===== config.mk =====
export PLATFORM = asap7
export DESIGN_NAME = pipe_ctrl_flat
export DESIGN_NICKNAME = d
export VERILOG_FILES = /design/src/rtl/pipe_ctrl_pkg.sv /design/src/rtl/pipe_ctrl_if.sv /design/src/rtl/pipe_ctrl_hazard_detect.sv /design/src/rtl/pipe_ctrl.sv /design/src/flat_wrapper.sv
export SDC_FILE = /design/constraint.sdc
export NUM_CORES = 1
export LEC_CHECK = 0
export ABC_CLOCK_PERIOD_IN_PS = 470
export BUFFER_PORTS_ARGS = -buffer_cell BUFx2_ASAP7_75t_R
export CORE_UTILIZATION = 50
export CORNER = BC
export CTS_CLUSTER_SIZE = 10
export DETAILED_ROUTE_END_ITERATION = 12
export MAX_ROUTING_LAYER = M5
export PLACE_DENSITY = 0.88
export SETUP_SLACK_MARGIN = 30.0
export SLEW_MARGIN = 20
export SYNTH_ARGS = -nofsm -noshare
export SYNTH_HDL_FRONTEND = slang
export SYNTH_SLANG_ARGS = --single-unit

===== constraint.sdc =====
# times in ps, capacitances in fF
create_clock -name clk -period 470 [get_ports clk]
set_input_delay 23.5 -clock clk [delete_from_list [all_inputs] [get_ports clk]]
set_output_delay 23.5 -clock clk [all_outputs]
set_load 5 [all_outputs]

===== src/rtl/pipe_ctrl_pkg.sv =====
// Shared CPU pipeline-control definitions: FSM state encodings, PC source
// select codes, and the load-use compare helper used by hazard detection.
package pipe_ctrl_pkg;

    // Controller FSM states
    typedef enum logic [1:0] {
        ST_RUN    = 2'b00,
        ST_DRAIN  = 2'b01,
        ST_VECTOR = 2'b10
    } state_t;

    // Next-PC source select
    localparam logic [1:0] PCSEL_SEQ = 2'b00;   // sequential or branch target
    localparam logic [1:0] PCSEL_VEC = 2'b01;   // interrupt handler vector
    localparam logic [1:0] PCSEL_EPC = 2'b10;   // return address from EPC

    // Cycles spent flushing younger instructions before vectoring
    localparam logic [1:0] DRAIN_CYCLES = 2'd2;

    // A load in EX whose destination (never r0) feeds an ID-stage source
    function automatic logic load_use_hit(
        input logic       memrd,
        input logic [4:0] wa,
        input logic [4:0] rs,
        input logic [4:0] rt
    );
        return memrd && (wa != 5'd0) && ((wa == rs) || (wa == rt));
    endfunction

endpackage


===== src/rtl/pipe_ctrl_if.sv =====
// Bundle of hazard/interrupt inputs and stage-control outputs between the
// pipeline datapath (master side) and the pipeline controller (slave side).
interface pipe_ctrl_if;
    import pipe_ctrl_pkg::*;

    // Status from datapath
    logic       mem_stall;
    logic       ex_memrd;
    logic [4:0] ex_wa;
    logic [4:0] id_rs;
    logic [4:0] id_rt;
    logic       br_taken;
    logic       irq;
    logic       int_en;
    logic       eret_id;

    // Controls back to datapath
    logic       pc_wr;
    logic       ifid_wr;
    logic       idex_wr;
    logic       exme_wr;
    logic       mewb_wr;
    logic       ifid_clr;
    logic       idex_clr;
    logic       exme_clr;
    logic       mewb_clr;
    logic [1:0] pc_sel;
    logic       epc_wr;
    logic       int_ack;
    logic       in_isr;

    modport master (
        output mem_stall, ex_memrd, ex_wa, id_rs, id_rt, br_taken, irq, int_en, eret_id,
        input  pc_wr, ifid_wr, idex_wr, exme_wr, mewb_wr,
        input  ifid_clr, idex_clr, exme_clr, mewb_clr,
        input  pc_sel, epc_wr, int_ack, in_isr
    );

    modport slave (
        input  mem_stall, ex_memrd, ex_wa, id_rs, id_rt, br_taken, irq, int_en, eret_id,
        output pc_wr, ifid_wr, idex_wr, exme_wr, mewb_wr,
        output ifid_clr, idex_clr, exme_clr, mewb_clr,
        output pc_sel, epc_wr, int_ack, in_isr
    );
endinterface


===== src/rtl/pipe_ctrl_hazard_detect.sv =====
// Combinational load-use hazard detector: flags when the instruction in ID
// needs the result of a load still in EX.
module hazard_detect
    import pipe_ctrl_pkg::*;
(
    input  logic       i_ex_memrd,
    input  logic [4:0] i_ex_wa,
    input  logic [4:0] i_id_rs,
    input  logic [4:0] i_id_rt,
    output logic       o_load_use
);

    assign o_load_use = load_use_hit(i_ex_memrd, i_ex_wa, i_id_rs, i_id_rt);

endmodule


===== src/rtl/pipe_ctrl.sv =====
// Pipeline controller: stage write-enables/clears, PC source select and the
// RUN -> DRAIN -> VECTOR interrupt entry sequence. Outputs are combinational
// from the registered state, drain counter, in-handler flag and inputs.
module pipe_ctrl
    import pipe_ctrl_pkg::*;
(
    input  logic        clk,
    input  logic        rst,
    pipe_ctrl_if.slave  bus
);

    state_t     r_state;
    logic [1:0] r_cnt;
    logic       r_in_isr;

    state_t     w_next_state;
    logic [1:0] w_next_cnt;
    logic       w_next_in_isr;
    logic       w_load_use;

    logic       w_pc_wr, w_ifid_wr, w_idex_wr, w_exme_wr, w_mewb_wr;
    logic       w_ifid_clr, w_idex_clr, w_exme_clr, w_mewb_clr;
    logic [1:0] w_pc_sel;
    logic       w_epc_wr, w_int_ack;

    hazard_detect u_hazard (
        .i_ex_memrd (bus.ex_memrd),
        .i_ex_wa    (bus.ex_wa),
        .i_id_rs    (bus.id_rs),
        .i_id_rt    (bus.id_rt),
        .o_load_use (w_load_use)
    );

    // State, drain counter and in-handler flag; reset abandons any sequence
    always_ff @(posedge clk) begin
        if (!rst) begin
            r_state  <= ST_RUN;
            r_cnt    <= 2'd0;
            r_in_isr <= 1'b0;
        end else begin
            r_state  <= w_next_state;
            r_cnt    <= w_next_cnt;
            r_in_isr <= w_next_in_isr;
        end
    end

    // Next-state and stage-control decode; a memory stall freezes everything
    always_comb begin
        w_next_state  = r_state;
        w_next_cnt    = r_cnt;
        w_next_in_isr = r_in_isr;
        w_pc_wr    = 1'b0;
        w_ifid_wr  = 1'b0;
        w_idex_wr  = 1'b0;
        w_exme_wr  = 1'b0;
        w_mewb_wr  = 1'b0;
        w_ifid_clr = 1'b0;
        w_idex_clr = 1'b0;
        w_exme_clr = 1'b0;
        w_mewb_clr = 1'b0;
        w_pc_sel   = PCSEL_SEQ;
        w_epc_wr   = 1'b0;
        w_int_ack  = 1'b0;

        if (!rst) begin
            // Hold all stages cleared while reset is low
            w_ifid_clr = 1'b1;
            w_idex_clr = 1'b1;
            w_exme_clr = 1'b1;
            w_mewb_clr = 1'b1;
        end else if (bus.mem_stall) begin
            // Frozen: defaults already hold state and deassert every control
            w_next_state = r_state;
        end else begin
            case (r_state)
                ST_RUN: begin
                    w_pc_wr   = 1'b1;
                    w_ifid_wr = 1'b1;
                    w_idex_wr = 1'b1;
                    w_exme_wr = 1'b1;
                    w_mewb_wr = 1'b1;
                    if (bus.br_taken) begin
                        // Squash wrong-path fetch/decode; also cancels load-use stall
                        w_ifid_clr = 1'b1;
                        w_idex_clr = 1'b1;
                    end else if (bus.eret_id) begin
                        w_pc_sel      = PCSEL_EPC;
                        w_ifid_clr    = 1'b1;
                        w_next_in_isr = 1'b0;
                    end else if (w_load_use) begin
                        // Hold PC and IF/ID, inject a bubble into EX
                        w_pc_wr    = 1'b0;
                        w_ifid_wr  = 1'b0;
                        w_idex_clr = 1'b1;
                    end else if (bus.irq && bus.int_en && !r_in_isr) begin
                        // Capture ID-stage PC as return point and start flushing
                        w_epc_wr     = 1'b1;
                        w_pc_wr      = 1'b0;
                        w_ifid_clr   = 1'b1;
                        w_idex_clr   = 1'b1;
                        w_next_state = ST_DRAIN;
                        w_next_cnt   = DRAIN_CYCLES;
                    end else begin
                        w_pc_sel = PCSEL_SEQ;
                    end
                end
                ST_DRAIN: begin
                    // Let older instructions retire while nothing new enters
                    w_ifid_clr = 1'b1;
                    w_idex_clr = 1'b1;
                    w_exme_wr  = 1'b1;
                    w_mewb_wr  = 1'b1;
                    if (r_cnt == 2'd1) begin
                        w_next_state = ST_VECTOR;
                        w_next_cnt   = 2'd0;
                    end else begin
                        w_next_cnt = r_cnt - 2'd1;
                    end
                end
                ST_VECTOR: begin
                    w_pc_sel      = PCSEL_VEC;
                    w_pc_wr       = 1'b1;
                    w_ifid_wr     = 1'b1;
                    w_idex_wr     = 1'b1;
                    w_exme_wr     = 1'b1;
                    w_mewb_wr     = 1'b1;
                    w_int_ack     = 1'b1;
                    w_next_in_isr = 1'b1;
                    w_next_state  = ST_RUN;
                end
                default: begin
                    w_next_state = ST_RUN;
                    w_next_cnt   = 2'd0;
                end
            endcase
        end
    end

    assign bus.pc_wr    = w_pc_wr;
    assign bus.ifid_wr  = w_ifid_wr;
    assign bus.idex_wr  = w_idex_wr;
    assign bus.exme_wr  = w_exme_wr;
    assign bus.mewb_wr  = w_mewb_wr;
    assign bus.ifid_clr = w_ifid_clr;
    assign bus.idex_clr = w_idex_clr;
    assign bus.exme_clr = w_exme_clr;
    assign bus.mewb_clr = w_mewb_clr;
    assign bus.pc_sel   = w_pc_sel;
    assign bus.epc_wr   = w_epc_wr;
    assign bus.int_ack  = w_int_ack;
    assign bus.in_isr   = r_in_isr;

endmodule


===== src/flat_wrapper.sv =====
// flat-port wrapper written by rule: the top's interface ports become plain ports
module pipe_ctrl_flat import pipe_ctrl_pkg::*;
  (clk, rst, bus_mem_stall, bus_ex_memrd, bus_ex_wa, bus_id_rs, bus_id_rt, bus_br_taken, bus_irq, bus_int_en, bus_eret_id, bus_pc_wr, bus_ifid_wr, bus_idex_wr, bus_exme_wr, bus_mewb_wr, bus_ifid_clr, bus_idex_clr, bus_exme_clr, bus_mewb_clr, bus_pc_sel, bus_epc_wr, bus_int_ack, bus_in_isr);
  pipe_ctrl_if bus_i ();
  input  logic clk;
  input  logic rst;
  input wire logic [$bits(bus_i.mem_stall)-1:0] bus_mem_stall;
  input wire logic [$bits(bus_i.ex_memrd)-1:0] bus_ex_memrd;
  input wire logic [$bits(bus_i.ex_wa)-1:0] bus_ex_wa;
  input wire logic [$bits(bus_i.id_rs)-1:0] bus_id_rs;
  input wire logic [$bits(bus_i.id_rt)-1:0] bus_id_rt;
  input wire logic [$bits(bus_i.br_taken)-1:0] bus_br_taken;
  input wire logic [$bits(bus_i.irq)-1:0] bus_irq;
  input wire logic [$bits(bus_i.int_en)-1:0] bus_int_en;
  input wire logic [$bits(bus_i.eret_id)-1:0] bus_eret_id;
  output wire logic [$bits(bus_i.pc_wr)-1:0] bus_pc_wr;
  output wire logic [$bits(bus_i.ifid_wr)-1:0] bus_ifid_wr;
  output wire logic [$bits(bus_i.idex_wr)-1:0] bus_idex_wr;
  output wire logic [$bits(bus_i.exme_wr)-1:0] bus_exme_wr;
  output wire logic [$bits(bus_i.mewb_wr)-1:0] bus_mewb_wr;
  output wire logic [$bits(bus_i.ifid_clr)-1:0] bus_ifid_clr;
  output wire logic [$bits(bus_i.idex_clr)-1:0] bus_idex_clr;
  output wire logic [$bits(bus_i.exme_clr)-1:0] bus_exme_clr;
  output wire logic [$bits(bus_i.mewb_clr)-1:0] bus_mewb_clr;
  output wire logic [$bits(bus_i.pc_sel)-1:0] bus_pc_sel;
  output wire logic [$bits(bus_i.epc_wr)-1:0] bus_epc_wr;
  output wire logic [$bits(bus_i.int_ack)-1:0] bus_int_ack;
  output wire logic [$bits(bus_i.in_isr)-1:0] bus_in_isr;
  assign bus_i.mem_stall = bus_mem_stall;
  assign bus_i.ex_memrd = bus_ex_memrd;
  assign bus_i.ex_wa = bus_ex_wa;
  assign bus_i.id_rs = bus_id_rs;
  assign bus_i.id_rt = bus_id_rt;
  assign bus_i.br_taken = bus_br_taken;
  assign bus_i.irq = bus_irq;
  assign bus_i.int_en = bus_int_en;
  assign bus_i.eret_id = bus_eret_id;
  assign bus_pc_wr = bus_i.pc_wr;
  assign bus_ifid_wr = bus_i.ifid_wr;
  assign bus_idex_wr = bus_i.idex_wr;
  assign bus_exme_wr = bus_i.exme_wr;
  assign bus_mewb_wr = bus_i.mewb_wr;
  assign bus_ifid_clr = bus_i.ifid_clr;
  assign bus_idex_clr = bus_i.idex_clr;
  assign bus_exme_clr = bus_i.exme_clr;
  assign bus_mewb_clr = bus_i.mewb_clr;
  assign bus_pc_sel = bus_i.pc_sel;
  assign bus_epc_wr = bus_i.epc_wr;
  assign bus_int_ack = bus_i.int_ack;
  assign bus_in_isr = bus_i.in_isr;
  pipe_ctrl u_core (.clk(clk), .rst(rst), .bus(bus_i));
endmodule

===== asap7_excerpts/config.mk =====
# Some lines of asap7/config.mk
# The design's config.mk overrides what is set with ?=.
export DONT_USE_CELLS          = *x1p*_ASAP7* *xp*_ASAP7*
export DONT_USE_CELLS          += SDF* ICG*
export IO_PLACER_H             ?= M4
export IO_PLACER_V             ?= M5
export MIN_ROUTING_LAYER       ?= M2
export MIN_CLK_ROUTING_LAYER   ?= M4
export MAX_ROUTING_LAYER       ?= M7

===== asap7_excerpts/tech.lef =====
# Some lines of asap7/lef/asap7_tech_1x_201209.lef
LAYER M2
  TYPE ROUTING ;
  DIRECTION HORIZONTAL ;
  WIDTH 0.018 ;
  PITCH 0.045 0.036 ;
END M2
LAYER M3
  TYPE ROUTING ;
  DIRECTION VERTICAL ;
  PITCH 0.036 ;
  WIDTH 0.018 ;
END M3
LAYER M4
  TYPE ROUTING ;
  DIRECTION HORIZONTAL ;
  PITCH 0.048 ;
  WIDTH 0.024 ;
END M4
LAYER M5
  TYPE ROUTING ;
  DIRECTION VERTICAL ;
  PITCH 0.048 ;
  WIDTH 0.024 ;
END M5
LAYER M6
  TYPE ROUTING ;
  DIRECTION HORIZONTAL ;
  PITCH 0.064 ;
  WIDTH 0.032 ;
END M6
LAYER M7
  TYPE ROUTING ;
  DIRECTION VERTICAL ;
  PITCH 0.064 ;
  WIDTH 0.032 ;
  TYPE ROUTING ;
  DIRECTION VERTICAL ;
END M7
# Some lines of asap7/lef/asap7sc7p5t_28_R_1x_220121a.lef
SITE asap7sc7p5t
  CLASS CORE ;
  SIZE 0.054 BY 0.270 ;
END asap7sc7p5t

===== asap7_excerpts/setRC.tcl =====
# Some lines of asap7/setRC.tcl
# Resistance in kohm and capacitance in fF, per um of wire. Final timing uses extracted values instead.
set_layer_rc -layer M2 -resistance 4.62311E-02 -capacitance 1.84542E-01
set_layer_rc -layer M3 -resistance 3.63251E-02 -capacitance 1.53955E-01
set_layer_rc -layer M4 -resistance 2.03083E-02 -capacitance 1.89434E-01
set_layer_rc -layer M5 -resistance 1.93005E-02 -capacitance 1.71593E-01
set_layer_rc -layer M6 -resistance 1.18619E-02 -capacitance 1.76146E-01
set_layer_rc -layer M7 -resistance 1.25311E-02 -capacitance 1.47030E-01
set_wire_rc -signal -resistance 3.23151E-02 -capacitance 1.73323E-01
set_wire_rc -clock -resistance 5.13971E-02 -capacitance 1.44549E-01

===== asap7_excerpts/cells.lib =====
/* An excerpt, not the whole library; the values are those that the flow read. It holds, for a
   selection of cell families, the type with the most total area after synthesis (run 1). It also
   covers part of the worst setup path after layout (run 1). Delay tables are given for some arcs of
   that path. Of an arc's conditions, only those that set its delay on the path are kept. Further
   tables are examples, with their first few index points only. All files have the units and
   conditions of the first. Everything else is left out. */
/* asap7/lib/NLDM/asap7sc7p5t_AO_RVT_FF_nldm_211120.lib.gz */
library (asap7sc7p5t_AO_RVT_FF_nldm_211120) {
  delay_model : table_lookup;
  capacitive_load_unit (1,ff);
  leakage_power_unit : "1pW";
  time_unit : "1ps";
  voltage_unit : "1V";
  nom_temperature : 0;
  nom_voltage : 0.77;
  operating_conditions (PVT_0P77V_0C) {
    process : 1;
    temperature : 0;
    voltage : 0.77;
  }
  lu_table_template (delay_template_7x7_x1) {
    variable_1 : input_net_transition;
    variable_2 : total_output_net_capacitance;
  }
  cell (AO221x1_ASAP7_75t_R) {
    area : 0.1458;
    pin (Y) {
      direction : output;
      function : "(A1 * A2) + (B1 * B2) + (C)";
      max_capacitance : 46.08;
      timing () {
        related_pin : "B1";
        timing_sense : positive_unate;
        timing_type : combinational;
        when : "(A1 * !A2 * B2 * !C)";
        cell_rise (delay_template_7x7_x1) {
          index_1 ("5, 10, 20, 40, 80, 160, 320");
          index_2 ("0.72, 1.44, 2.88, 5.76, 11.52, 23.04, 46.08");
          values ( \
            "16.9394, 19.5447, 24.0049, 31.9737, 47.2413, 77.4579, 137.771", \
            "18.2913, 20.8882, 25.3343, 33.3167, 48.5885, 78.8107, 139.13", \
            "21.0983, 23.6875, 28.1323, 36.1227, 51.4039, 81.6317, 141.958", \
            "25.1362, 27.7753, 32.3348, 40.4466, 55.7583, 85.9857, 146.376", \
            "30.5283, 33.296, 37.9078, 46.0551, 61.5036, 91.8701, 152.227", \
            "37.722, 40.7389, 45.5452, 53.7971, 69.2089, 99.6078, 160.198", \
            "46.935, 50.4479, 55.7358, 64.2984, 79.8425, 110.167, 170.642" \
          );
        }
      }
    }
    pin (A1) {
      direction : input;
      capacitance : 0.524398;
      rise_capacitance : 0.51688;
      fall_capacitance : 0.524398;
    }
    pin (A2) {
      direction : input;
      capacitance : 0.490212;
      rise_capacitance : 0.487368;
      fall_capacitance : 0.490212;
    }
    pin (B1) {
      direction : input;
      capacitance : 0.570435;
      rise_capacitance : 0.570421;
      fall_capacitance : 0.570435;
    }
    pin (B2) {
      direction : input;
      capacitance : 0.537586;
      rise_capacitance : 0.537586;
      fall_capacitance : 0.532511;
    }
    pin (C) {
      direction : input;
      capacitance : 0.534412;
      rise_capacitance : 0.526688;
      fall_capacitance : 0.534412;
    }
  }
}
/* asap7/lib/NLDM/asap7sc7p5t_OA_RVT_FF_nldm_211120.lib.gz */
library (asap7sc7p5t_OA_RVT_FF_nldm_211120) {
  cell (OA21x2_ASAP7_75t_R) {
    area : 0.10206;
    leakage_power () {
      value : 118.393;
    }
    pin (Y) {
      direction : output;
      function : "(A1 * B) + (A2 * B)";
      max_capacitance : 92.16;
    }
    pin (A1) {
      direction : input;
      capacitance : 0.618357;
      rise_capacitance : 0.61012;
      fall_capacitance : 0.618357;
    }
    pin (A2) {
      direction : input;
      capacitance : 0.64849;
      rise_capacitance : 0.64849;
      fall_capacitance : 0.648421;
    }
    pin (B) {
      direction : input;
      capacitance : 0.636321;
      rise_capacitance : 0.636321;
      fall_capacitance : 0.629252;
    }
  }
}
/* asap7/lib/NLDM/asap7sc7p5t_SIMPLE_RVT_FF_nldm_211120.lib.gz */
library (asap7sc7p5t_SIMPLE_RVT_FF_nldm_250407) {
  lu_table_template (delay_template_7x7) {
    variable_1 : input_net_transition;
    variable_2 : total_output_net_capacitance;
  }
  cell (AND3x1_ASAP7_75t_R) {
    area : 0.08748;
    cell_leakage_power : 64.4823;
    leakage_power () {
      value : 64.4823;
    }
    pin (Y) {
      direction : output;
      function : "(A * B * C)";
      max_capacitance : 46.08;
      timing () {
        related_pin : "A";
        timing_sense : positive_unate;
        timing_type : combinational;
        cell_rise (delay_template_7x7) {
          index_1 ("5, 10, 20, 40, 80, 160, 320");
          index_2 ("0.72, 1.44, 2.88, 5.76, 11.52, 23.04, 46.08");
          values ( \
            "16.0344, 18.6404, 23.0903, 31.0843, 46.3355, 76.5464, 136.823", \
            "17.3127, 19.9042, 24.3472, 32.3537, 47.6155, 77.8285, 138.107", \
            "19.8466, 22.4517, 26.9087, 34.9106, 50.1874, 80.3965, 140.697", \
            "23.2598, 25.891, 30.4629, 38.6268, 53.9673, 84.1819, 144.492", \
            "28.0943, 30.7526, 35.2763, 43.4149, 58.9087, 89.3045, 149.595", \
            "34.8629, 37.6854, 42.2992, 50.426, 65.7889, 96.2693, 156.899", \
            "44.3464, 47.5245, 52.4611, 60.7998, 76.2058, 106.644, 167.15" \
          );
        }
      }
    }
    pin (A) {
      direction : input;
      capacitance : 0.653322;
      rise_capacitance : 0.652422;
      fall_capacitance : 0.653322;
    }
    pin (B) {
      direction : input;
      capacitance : 0.612447;
      rise_capacitance : 0.612447;
      fall_capacitance : 0.601276;
    }
    pin (C) {
      direction : input;
      capacitance : 0.645417;
      rise_capacitance : 0.645417;
      fall_capacitance : 0.633478;
    }
  }
  cell (XOR2x2_ASAP7_75t_R) {
    area : 0.16038;
    cell_leakage_power : 157.72;
    leakage_power () {
      value : 157.72;
    }
    pin (Y) {
      direction : output;
      function : "(A * !B) + (!A * B)";
      max_capacitance : 92.16;
    }
    pin (A) {
      direction : input;
      capacitance : 0.995826;
      rise_capacitance : 0.918719;
      fall_capacitance : 0.995826;
    }
    pin (B) {
      direction : input;
      capacitance : 1.08174;
      rise_capacitance : 1.08174;
      fall_capacitance : 1.0752;
    }
  }
}
/* asap7/lib/NLDM/asap7sc7p5t_SEQ_RVT_FF_nldm_220123.lib */
library (asap7sc7p5t_SEQ_RVT_FF_nldm_220123) {
  lu_table_template (delay_template_7x7) {
    variable_1 : input_net_transition;
    variable_2 : total_output_net_capacitance;
  }
  power_lut_template (passive_power_template_7x1) {
    variable_1 : input_transition_time;
  }
  cell (DFFHQNx1_ASAP7_75t_R) {
    area : 0.2916;
    leakage_power () {
      value : 150.698;
    }
    pin (QN) {
      direction : output;
      function : "IQN";
      max_capacitance : 46.08;
      timing () {
        related_pin : "CLK";
        timing_sense : non_unate;
        timing_type : rising_edge;
        cell_fall (delay_template_7x7) {
          index_1 ("5, 10, 20, 40, 80, 160, 320");
          index_2 ("0.72, 1.44, 2.88, 5.76, 11.52, 23.04, 46.08");
          values ( \
            "32.221, 35.789, 41.5655, 50.4255, 65.2031, 92.4605, 145.878", \
            "33.746, 37.3171, 43.095, 51.954, 66.7169, 93.9906, 147.409", \
            "36.461, 40.0331, 45.8049, 54.6668, 69.46, 96.7046, 150.123", \
            "40.3932, 43.9543, 49.7248, 58.5865, 73.3693, 100.627, 154.045", \
            "45.564, 49.1282, 54.8955, 63.7651, 78.5317, 105.809, 159.231", \
            "52.3004, 55.8437, 61.6145, 70.4879, 85.2735, 112.537, 165.966", \
            "60.604, 64.1543, 69.9242, 78.7897, 93.5819, 120.861, 174.31" \
          );
        }
      }
    }
    pin (CLK) {
      direction : input;
      capacitance : 0.52201;
      rise_capacitance : 0.517449;
      fall_capacitance : 0.52201;
      internal_power () {
        when : "(!D * !QN)";
        fall_power (passive_power_template_7x1) {
          index_1 ("5, 10");
          values ( \
            "0.729938, 0.724046" \
          );
        }
      }
    }
    pin (D) {
      direction : input;
      capacitance : 0.62135;
      rise_capacitance : 0.62135;
      fall_capacitance : 0.619256;
    }
    ff (IQN,IQNN) {
      clocked_on : "CLK";
      next_state : "!D";
    }
  }
}

* Cells and area after synthesis (run 1), for the excerpt's cell types
Cells by type:
- DFFHQNx1 | count 5, total area 1.458 um^2
- XOR2x2 | count 9, total area 1.443 um^2
- AND3x1 | count 7, total area 0.612 um^2
- OA21x2 | count 6, total area 0.612 um^2
- AO221x1 | count 1, total area 0.146 um^2
- types not in the excerpt (23) | count 55, total area 5.190 um^2
- all cells | count 83, total area 9.462 um^2

* Worst setup path after layout (run 1), arc by arc
Extracted parasitics: loads include the wires, and delays are computed at the effective capacitance, not at the whole load.
Start of the path: kind flip-flop to output port, launch clock arrival 26.0 ps
Arcs:
- DFFHQNx1 | pins CLK->QN, edges rise->fall, input wire delay 0.0 ps, slew at the input 9.0 ps, load 8.77 fF, arc delay 58.4 ps
- NAND2x1 | pins A->Y, edges fall->rise, input wire delay 1.9 ps, slew at the input 56.1 ps, load 1.23 fF, arc delay 21.4 ps
- AO221x1 | pins B1->Y, edges rise->rise, input wire delay 0.1 ps, slew at the input 22.4 ps, load 8.87 fF, arc delay 44.6 ps
- AND3x1 | pins A->Y, edges rise->rise, input wire delay 0.7 ps, slew at the input 58.6 ps, load 0.59 fF, arc delay 25.0 ps
- BUFx2 | pins A->Y, edges rise->rise, input wire delay 0.0 ps, slew at the input 9.2 ps, load 5.12 fF, arc delay 19.4 ps
End of the path: arrival 198.0 ps, data required time 446.5 ps, slack 248.5 ps

==> metrics.md, run 1 <==
| Metric | Value |
|---|---|
| Status | complete, no violations |
| CTS Hold Bufs | 0 |
| Critical path type | reg2out |
| First-pass GRT wire length | about 360 µm |
| Seq/Total Area, Yosys | 15.4% |
| #FFs+latches synth | 5 |
| Async SR Flop Fraction | 0% |
| GPL Wtd Cong | about 0.54 |
| CP endpoint kind | output port |
| Input/output buffers | 36 |
| Placed wire-length estimate | 183 µm |
| Max-slew headroom | around four fifths |
| Synth Net Count | approximately 110 |
| Startpoint types | register |
| Main combinational cell family by area after synthesis | simple AND/OR/NAND/NOR gates |
| Reg2reg start | u_core.r_state[1] |
| Inst Count DP | between 100 and 150 |
| Total Nets Final | between 100 and 150 |
| Worst R2R Path Depth | 5 |
| Fin crit share | 47.1% |
| Drt total wl | between 200 and 250 µm |
| Core Box Area | between 15 and 20 µm² |
| Compound-Gate Fraction of Synth Area | approximately 25% |
| Yosys warns | 1 |
| CTS Buf Count | 3 |
| Clock skew | around 1.1 ps |
| CTS resizes | 0 |
| Clock slew at reported path FFs | roughly 9 ps |
| WL per Instance | approximately 1.5 µm |
| Clock latency on the worst-skew pair | about 26 ps |
| Vias per std cell | ~6.1 |
| Yosys top cell by area | DFFHQNx1 |
| Largest net degree at the start of global routing | 11 |
| Top-Level Pins | 37 |
| Final Hold Viols | 0 |
| Post-route ant nets | 0 |
| Grt total ovfl | 0 |
| Max Buffers Root-to-Sink | 2 |
| Post-synth top area share | 15.4% |
| WHS Path Cells | 2 |
| Clk root buf | BUFx2 |
| Sink Count | 5 |
| Adder-Cell Fraction of Synth Area | 0% |
| Simple-gate share of the synthesized area | a little under a third |
| RSZ-0062 raised after global routing | false |
| Ranking of synthesized cells by area | DFFHQNx1, XOR2x2, AND3x1 |
| Die Span Y | approximately 6.4 µm |
| DRT Pass-1 Iters | 2 |
| Mapped Cells | between 80 and 90 |
| Count of cell types in the netlist | 28 |
| VDD IR max | between 0.0015 and 0.002 V |
| XOR/XNOR share of the synthesized area | between 10% and 20% |
| Syn_area_per_cell | ~0.11 µm² |
| H-tree levels | 1 |
| PD cells | 5340 mW/mm² |
| WHS | ~21 ps |
| Post-route minimum period | around 220 ps |
| Die area | just over 40 µm² |
| Post-synthesis cell area | between 9 and 10 µm² |
| Final-report setup violation count | 0 |
| Routed via count | between 800 and 900 |
| Max frequency | between 4 and 5 GHz |
| DRT iter0 DRCs | 21 |
| CTS tree | done |
| Total negative slack | 0 ps |
| Slew @ Worst Pin | roughly 67 ps |
| R2r setup slk | between 200 and 300 ps |
| Overall die width | 6.35 µm |
| Vias in the first global route | about 900 |
| # diodes | 0 |
| HP Class | in2reg |
| DRC | 0 |
| Worst path required time | between 400 and 500 ps |
| # rows | 15 |
| Critical Path End | bus_epc_wr |
| Starting Density | a little over half |
| Overall Power | about 67 µW |
| Fin util | approximately 72% |
| Reg-to-Reg End | u_core.r_cnt[0] |
| Crit path DAT | around 200 ps |
| Final Max Slew Viols | 0 |
| Critical Path Start | u_core.r_state[1] |
| GRT Util Overall | under 10% |
| Share of layout cells above drive strength 1 | between 50% and 60% |
| Ys flop type | DFFHQNx1 |
| Worst Path Max Fanout | 10 |
| Syn-to-layout area delta | 32.8% |
| Total of max-cap violations | 0 |
| Post-synth top cells | INVx1, XOR2x2, AND3x1 |
| Postcts setup bufs | 0 |
| Leak Pwr | between 0.008 and 0.009 µW |
| Finished Layout Cells | 145 |
==> worst max-delay path: stages, from the launching register on <==
cell	delay, ps
DFFHQNx1	58
NAND2x1	21
AO221x1	45
AND3x1	25
BUFx2	19
==> layer usage <==
layer	up-vias	GRT usage (%)	wire (µm)	share of wire, %
M1	354	-	-	-
M3	63	13.4	104	48
M2	437	12.4	71	33
M4	29	1.44	12	5.6
M7	-	-	0	0
M6	0	-	0	0
M5	0	5.69	27	13
==> layout make-up <==
cell class                 count  area (µm²)
clock buffer                   4       0.292
fill                          89        4.93
inverter                       9       0.394
multi-input combinational     61        6.93
sequential                     5        1.46
tap                           30       0.875
timing repair buffer          36        2.62
==> worst min-delay path by stage <==
| stage | slack, ps | to | startpoint |
|---|---|---|---|
| 2_1_floorplan | 33 | u_core.r_cnt[0] | bus_mem_stall |
| 3_3_place_gp | 47 | u_core.r_cnt[1] | u_core.r_cnt[1] |
| 3_5_place_dp | 47 | u_core.r_cnt[1] | u_core.r_cnt[1] |
| 4_1_cts | 21 | u_core.r_state[0] | rst |
| 5_1_grt | 21 | u_core.r_state[0] | rst |
| 6_report | 21 | u_core.r_state[0] | rst |
==> report_power, final <==
group	internal, µW	switching, µW
clock network	11.1	6.91
logic	15.1	14.2
registers	18.2	1.46
==> sequential cells by signal (all words and copies together) (netlist names) <==
signal / flops
u_core.bus.in_isr: 1
u_core.r_cnt: 2
u_core.r_state: 2
==> cells by family (layout without fill, tap and decap cells) <==
logic type / Yosys count / count (layout)
XOR/XNOR: 10 / 10
AO/OA/AOI/OAI: 21 / 21
AND/OR/NAND/NOR: 30 / 30
flip-flops: 5 / 5
buffers and inverters: 17 / 49
==> cells in the final DEF (no fill, tap or decap) <==
| master | synthesis | layout |
|---|---|---|
| NOR2x1 | 3 | 3 |
| OA22x2 | 1 | 1 |
| XOR2x2 | 9 | 9 |
| AND3x1 | 7 | 7 |
| AO32x2 | 1 | 1 |
| XOR2x1 | 1 | 1 |
| OR3x1 | 6 | 6 |
| AO21x1 | 5 | 5 |
| OR5x1 | 3 | 3 |
| OA211x2 | 1 | 1 |
| BUFx2 | 5 | 40 |
| OA21x2 | 6 | 6 |
| NAND3x1 | 1 | 1 |
| DFFHQNx1 | 5 | 5 |
| AO221x1 | 1 | 1 |
| AND5x1 | 1 | 1 |
| AOI22x1 | 1 | 1 |
| AND2x2 | 3 | 3 |
| AND4x1 | 2 | 2 |
| NAND2x2 | 1 | 1 |
| NAND2x1 | 2 | 2 |
| AO22x1 | 1 | 1 |
| OAI21x1 | 1 | 1 |
| NOR3x1 | 1 | 1 |
| AOI21x1 | 3 | 3 |
| INVx1 | 9 | 9 |
==> stage by stage <==
| step | instance area [µm²] | worst slack (ps) |
|---|---|---|
| 2_1_floorplan | 9.46 | 305 |
| 3_3_place_gp | 12.3 | 274 |
| 3_5_place_dp | 12.3 | 273 |
| 4_1_cts | 12.6 | 251 |
| 5_1_grt | 12.6 | 242 |
| 6_report | 12.6 | 249 |
Note: power is estimated with default switching activity, not from simulation.
==> run 2: changes to the inputs <==
--- a/config.mk
+++ b/config.mk
@@ -5,14 +5,14 @@
 export SDC_FILE = /design/constraint.sdc
 export NUM_CORES = 1
 export LEC_CHECK = 0
-export ABC_CLOCK_PERIOD_IN_PS = 470
+export ABC_CLOCK_PERIOD_IN_PS = 200
 export BUFFER_PORTS_ARGS = -buffer_cell BUFx2_ASAP7_75t_R
-export CORE_UTILIZATION = 50
+export CORE_UTILIZATION = 42
 export CORNER = BC
 export CTS_CLUSTER_SIZE = 10
 export DETAILED_ROUTE_END_ITERATION = 12
 export MAX_ROUTING_LAYER = M5
-export PLACE_DENSITY = 0.88
+export PLACE_DENSITY = 0.8
 export SETUP_SLACK_MARGIN = 30.0
 export SLEW_MARGIN = 20
 export SYNTH_ARGS = -nofsm -noshare
==> constraint.sdc (replaced) <==
# times in ps, capacitances in fF
create_clock -name clk -period 200 [get_ports clk]
set_input_delay 10 -clock clk [delete_from_list [all_inputs] [get_ports clk]]
set_output_delay 10 -clock clk [all_outputs]
set_load 5 [all_outputs]
==> run 2 against run 1 <==
Against the previous run:
- die area is 13% higher
- via count is 2.3% higher
- combinational power grew to 2.6 times the previous value
- total power is 140% higher
- sequential power is 130% higher
- global-route usage is 0.14 points lower
- hold slack worse by 13 ps
- routed wire length is 8.8% higher
- design area is 13% higher
- sequential share of layout area is 1.2 points lower
- sequential cell count stayed put
- clock-buffer cell count stayed put
- largest power group unchanged
==> metrics.md, run 2 (synthesized netlist as in run 1, its figures left out) <==
| Metric | Value |
|---|---|
| # diodes | 0 (unchanged) |
| Crit path DAT | 157 ps (-41 ps) |
| Commonest non-fill, non-tap cells in the layout | BUFx2, BUFx3, XOR2x2 |
| Critical hold path startpoint | rst |
| DRC | 0 (unchanged) |
| Top-Level Pins | 37 (unchanged) |
| PD cells | 11500 mW/mm² (+120%) |
| Starting Density | 43.9% (-10 points) |
| Worst path required time | 190 ps (-257 ps) |
| Post-route ant nets | 0 (unchanged) |
| Post-route minimum period | about 170 ps |
| Clock latency on the worst-skew pair | 26 ps (about the same) |
| Input/output buffers | 36 (unchanged) |
| DRT Pass-1 Iters | 3 (+1) |
| Setup ws final | 32.9 ps (-216 ps) |
| Final Hold Viols | 0 (unchanged) |
| Max-slew headroom | 88.3% (+9.2 points) |
| GPL Wtd Cong | 0.514 (-4.2%) |
| Clk root buf | BUFx2 |
| Drt total wl | 234 µm (+8.8%) |
| Pre-CTS setup slack | 24.7 ps (-248 ps) |
| Critical path's slowest cell | DFFHQNx1 |
| # rows | 17 (+2) |
| Reg2reg start | u_core.bus.in_isr |
| Sink Count | 5 (unchanged) |
| Critical path type | reg2out |
| Crit-path cells | BUFx3 -> INVx3 -> OR3x1 -> AO21x1 -> AND2x2 -> BUFx6f |
| Final Max Slew Viols | 0 (unchanged) |
| Max frequency | between 5 and 6 GHz |
| Share of layout cells above drive strength 1 | 63.2% (+9.3 points) |
| Commonest non-fill, non-tap cell in the layout | BUFx2 |
| Clock skew | 1.05 ps (-0.0806 ps) |
| Leak Pwr | 0.0104 µW (+29%) |
| Worst Path Max Fanout | 4 (-6) |
| Core Box Area | 21.6 µm² (+23%) |
| First-pass GRT wire length | 367 µm (+3.1%) |
| Largest net degree at the start of global routing | 11 (unchanged) |
| Seq pwr share | 28.1% (-1.2 points) |
| Die area | 45.5 µm² (+13%) |
| Vias per std cell | 5.68 (-6.7%) |
| Wire length on M3 | 105 µm (+0.96%) |
| Startpoint types | register |
| Max Buffers Root-to-Sink | 2 (unchanged) |
| Final-report setup violation count | 0 (unchanged) |
| VDD IR max | 0.00371 V (+110%) |
| DRT iter0 DRCs | 37 (+76%) |
| Status | complete, no violations |
| Clock slew at reported path FFs | 9 ps (about the same) |
| Clk pwr share | 25.5% (-1.4 points) |
| CTS Buf Count | 3 (unchanged) |
| Critical Path Start | u_core.r_state[1] |
| Fin crit share | around 84% |
| Die Span Y | 6.75 µm (+6.2%) |
| Total of max-cap violations | 0 (unchanged) |
| Routed wl M4 | 11 µm (-8.3%) |
| Sw Pwr | 54.2 µW (+140%) |
| Syn-to-layout area delta | 50.2% |
| Overall die width | 6.75 µm (+6.2%) |
| CP endpoint kind | output port |
| Slew @ Worst Pin | 37.3 ps (-29.3 ps) |
| Routed via count | 903 (+2.3%) |
| GRT Util Overall | 8.57% (-0.14 points) |
| H-tree levels | 1 (unchanged) |
| Total Nets Final | 149 (+7.2%) |
| Slowest stage delay, CP | 39 ps (-20 ps) |
| Vias in the first global route | 933 (+5.5%) |
| DRT M2 WL | 81 µm (+14%) |
| Int Power | 109 µW (+150%) |
| Buf/Inv on CP | 3 (+2) |
| Total negative slack | 0 ps (unchanged) |
| RSZ-0062 raised after global routing | true |
| WL per Instance | 1.47 µm (-0.75%) |
| HP Class | in2reg |
| CTS Hold Bufs | 0 (unchanged) |
| Sw Ratio | 33.1% (-0.56 points) |
| Placed wire-length estimate | 185 µm (+1.4%) |
| Grt total ovfl | 0 (unchanged) |
| Worst path top cell family by delay | flip-flops |
| CTS tree | done |
| Comb pwr share | 46.4% (+2.7 points) |
## run 2: metal layers
metal / up-vias / part of all wire (%) / GRT usage (%)
M2: 441 / 35 / 12.5
M6: 0 / 0 / -
M1: 374 / - / -
M3: 56 / 45 / 12.2
M5: 0 / 15 / 6.60
M4: 32 / 4.7 / 1.44
M7: - / 0 / -
## run 2: worst register-to-register path, stage by stage, from the launching register on
cell,delay (ps)
DFFHQNx1,48
AND3x1,26
AO22x2,18
BUFx3,19
OA21x2,21
NAND2x2,5
AO32x2,26
## run 2: per-stage QoR
| stage | utilization [%] | total power (µW) | area (µm²) | std cells | hold WS, ps |
|---|---|---|---|---|---|
| after global routing | 65.9 | 168 | 14.2 | 159 | 7.36 |
| after floorplan | - | 96.2 | 9.46 | 83 | 19.2 |
| final | 65.9 | 164 | 14.2 | 159 | 7.86 |
| after global placement | 58.3 | 116 | 12.6 | 147 | 34.9 |
| after detailed placement | 58.3 | 117 | 12.6 | 147 | 35.1 |
| after CTS | 63.4 | 161 | 13.7 | 157 | 6.38 |
## run 2: area by class of cell
type / instances / area [µm²]
fillers: 124 / 7.35
well taps: 34 / 0.991
multi-input cells: 61 / 7.20
flip-flops and latches: 5 / 1.47
repair buffers: 46 / 3.82
inverters: 9 / 0.437
clock buffers: 4 / 0.292
## run 2: path summary, 6_finish.rpt
kind / to / slack (ps) / cells past startpoint
setup / recovery: bus_pc_wr / 33 / 6
hold / removal: u_core.r_state[1] / 8 / 2
setup reg to reg: u_core.r_cnt[0] / 34 / 6
hold reg to reg: u_core.r_cnt[1] / 48 / 2
## run 2: repair_timing
action / in CTS / in global routing
pin swaps: 3 / 2
gates cloned: 0 / 0
setup endpoints to repair: 8 / 9
gates resized for setup: 12 / 11
setup buffers: 6 / 2
## run 2: power by group through the flow
stage	clock network (µW)	logic [µW]	registers, µW
after global routing	44.0	78.3	46.1
after global placement	0	69.3	46.7
after floorplan	0	50.5	45.7
final	41.7	76.0	45.9
after CTS	41.9	72.8	46.0
after detailed placement	0	69.9	46.7
==> run 3: changes to the inputs <==
--- a/config.mk
+++ b/config.mk
@@ -5,7 +5,7 @@
 export SDC_FILE = /design/constraint.sdc
 export NUM_CORES = 1
 export LEC_CHECK = 0
-export ABC_CLOCK_PERIOD_IN_PS = 200
+export ABC_CLOCK_PERIOD_IN_PS = 130
 export BUFFER_PORTS_ARGS = -buffer_cell BUFx2_ASAP7_75t_R
 export CORE_UTILIZATION = 42
 export CORNER = BC
==> constraint.sdc (replaced) <==
# times in ps, capacitances in fF
create_clock -name clk -period 130 [get_ports clk]
set_input_delay 6.5 -clock clk [delete_from_list [all_inputs] [get_ports clk]]
set_output_delay 6.5 -clock clk [all_outputs]
set_load 5 [all_outputs]
==> run 3 against run 2 <==
Against the previous run:
- clock skew up 0.35 ps
- combinational power increased by 100%
- via count rose by 18%
- critical path type unchanged
- first-iteration DRC count shrank 65%
- critical endpoint is now bus_ifid_clr
- die area is the same
- global-route usage increased by 1.9 points
- clock power is 59% higher
- final cell count grew 13%
- sequential power is 49% higher
- the run now ends with negative setup slack unresolved
- setup slack got worse by 72 ps
- sequential cell count unchanged
==> metrics.md, run 3 (synthesized netlist as in run 1, its figures left out) <==
| Metric | Value |
|---|---|
| CP endpoint kind | output port |
| Worst Path Max Fanout | 3 (-1) |
| Core Box Area | 21.6 µm² (unchanged) |
| Routed via count | 1064 (+18%) |
| Input/output buffers | 36 (unchanged) |
| Commonest non-fill, non-tap cells in the layout | BUFx2, BUFx3, BUFx6f |
| Pre-CTS setup slack | -42.9 ps (-67.5 ps) |
| Top-Level Pins | 37 (unchanged) |
| GRT Util Overall | 10.4% (+1.9 points) |
| Syn-to-layout area delta | 79.7% |
| Sink Count | 5 (unchanged) |
| HP Class | in2reg |
| DRT Pass-1 Iters | 2 (-1) |
| Post-route ant nets | 0 (unchanged) |
| Crit path DAT | 162 ps (+5 ps) |
| Worst path required time | 124 ps (-67 ps) |
| Overall die width | 6.75 µm (unchanged) |
| Fin util | 78.8% (+13 points) |
| Die Span Y | 6.75 µm (unchanged) |
| Clk root buf | BUFx2 |
| Clock slew at reported path FFs | 10 ps (about the same) |
| Drt total wl | 289 µm (+24%) |
| WHS | 2.80 ps (-5.06 ps) |
| Post-route minimum period | roughly 170 ps |
| H-tree levels | 1 (unchanged) |
| Max Buffers Root-to-Sink | 2 (unchanged) |
| First-pass GRT wire length | 439 µm (+20%) |
| Share of layout cells above drive strength 1 | 70.5% (+7.3 points) |
| Final Max Slew Viols | 0 (unchanged) |
| Die area | 45.5 µm² (unchanged) |
| Vias per std cell | 5.91 (+4.1%) |
| VDD IR max | 0.00533 V (+44%) |
| # rows | 17 (unchanged) |
| # diodes | 0 (unchanged) |
| DRT iter0 DRCs | 13 (-65%) |
| Largest net degree at the start of global routing | 11 (unchanged) |
| CTS tree | done |
| Commonest non-fill, non-tap cell in the layout | BUFx2 |
| GPL Wtd Cong | 0.560 (+9.0%) |
| Max frequency | approximately 6 GHz |
| Clock skew | 1.40 ps (+0.355 ps) |
| Grt total ovfl | 0 (unchanged) |
| Status | complete, but fails checks |
| Finished Layout Cells | 180 (+13%) |
| RSZ-0062 raised after global routing | true |
| PD cells | 17000 mW/mm² (+48%) |
| Starting Density | 43.9% (unchanged) |
| Max-slew headroom | 90.8% (+2.4 points) |
| CTS Buf Count | 3 (unchanged) |
| Total of max-cap violations | 0 (unchanged) |
| Final Hold Viols | 0 (unchanged) |
| DRC | 0 (unchanged) |
| Final-report setup violation count | 17 (+17) |
| Critical path type | reg2out |
| Placed wire-length estimate | 208 µm (+12%) |
| Vias in the first global route | 1062 (+14%) |
| Setup ws final | -38.6 ps (-71.5 ps) |
| Total Nets Final | 170 (+14%) |
| Fin crit share | 130% |
| Violated checks | negative setup slack |
| Overall Power | 289 µW (+77%) |
| Startpoint types | register |
| WL per Instance | 1.61 µm (+9.1%) |
| Clock latency on the worst-skew pair | 27 ps (about the same) |
| Leak Pwr | 0.0144 µW (+39%) |
| CTS Hold Bufs | 0 (unchanged) |
| Slew @ Worst Pin | 29.5 ps (-7.84 ps) |
| Inst Count DP | 164 (+12%) |
==> run 3: path summary, 6_finish.rpt <==
| path | start | to | slack (ps) | depth (start not counted) |
|---|---|---|---|---|
| worst max-delay path | u_core.r_state[0] | bus_ifid_clr | -39 | 6 |
| worst min-delay path | rst | u_core.r_state[0] | 3 | 2 |
| worst max register to register | u_core.r_state[0] | u_core.r_cnt[1] | -22 | 8 |
| worst min register to register | u_core.r_cnt[1] | u_core.r_cnt[1] | 58 | 3 |
==> run 3: per-layer routing <==
layer	up-vias	wire length [µm]	GRT usage [%]
M7	-	0	-
M6	0	0	-
M5	0	23	4.04
M4	26	23	3.27
M3	70	138	16.7
M2	553	103	15.1
M1	415	-	-
==> run 3: layout make-up <==
class / count / area [µm²]
inverter: 9 / 0.481
fill: 116 / 4.56
clock buffer: 4 / 0.292
timing repair buffer: 67 / 6.49
multi-input combinational: 61 / 7.29
tap: 34 / 0.991
sequential: 5 / 1.46
==> run 3: critical path, cell delays in order (launching register included) <==
cell,delay [ps]
DFFHQNx1,39
BUFx3,19
INVx3,7
OR3x1,19
AO21x1,17
AO21x2,18
BUFx6f,14
==> run 3: what timing repair did <==
item	4_1_cts	5_1_grt
setup buffers	9	3
setup endpoints to repair	17	17
pin swaps	5	2
gates resized for setup	44	1
==> run 3: metrics by stage <==
| step | cell area (µm²) | setup TNS (ps) |
|---|---|---|
| 3_3_place_gp | 14.4 | -291 |
| 3_5_place_dp | 14.4 | -306 |
| 5_1_grt | 17.0 | -481 |
| 6_report | 17.0 | -415 |
| 4_1_cts | 16.7 | -388 |
| 2_1_floorplan | 9.90 | -79.3 |
==> run 3: power by group <==
group | leakage (µW) | internal, µW | switching [µW]
Combinational | 0.0135 | 89.5 | 65.1
Sequential | 0.000815 | 65.8 | 2.62
Clock | 0.000174 | 40.3 | 26.0
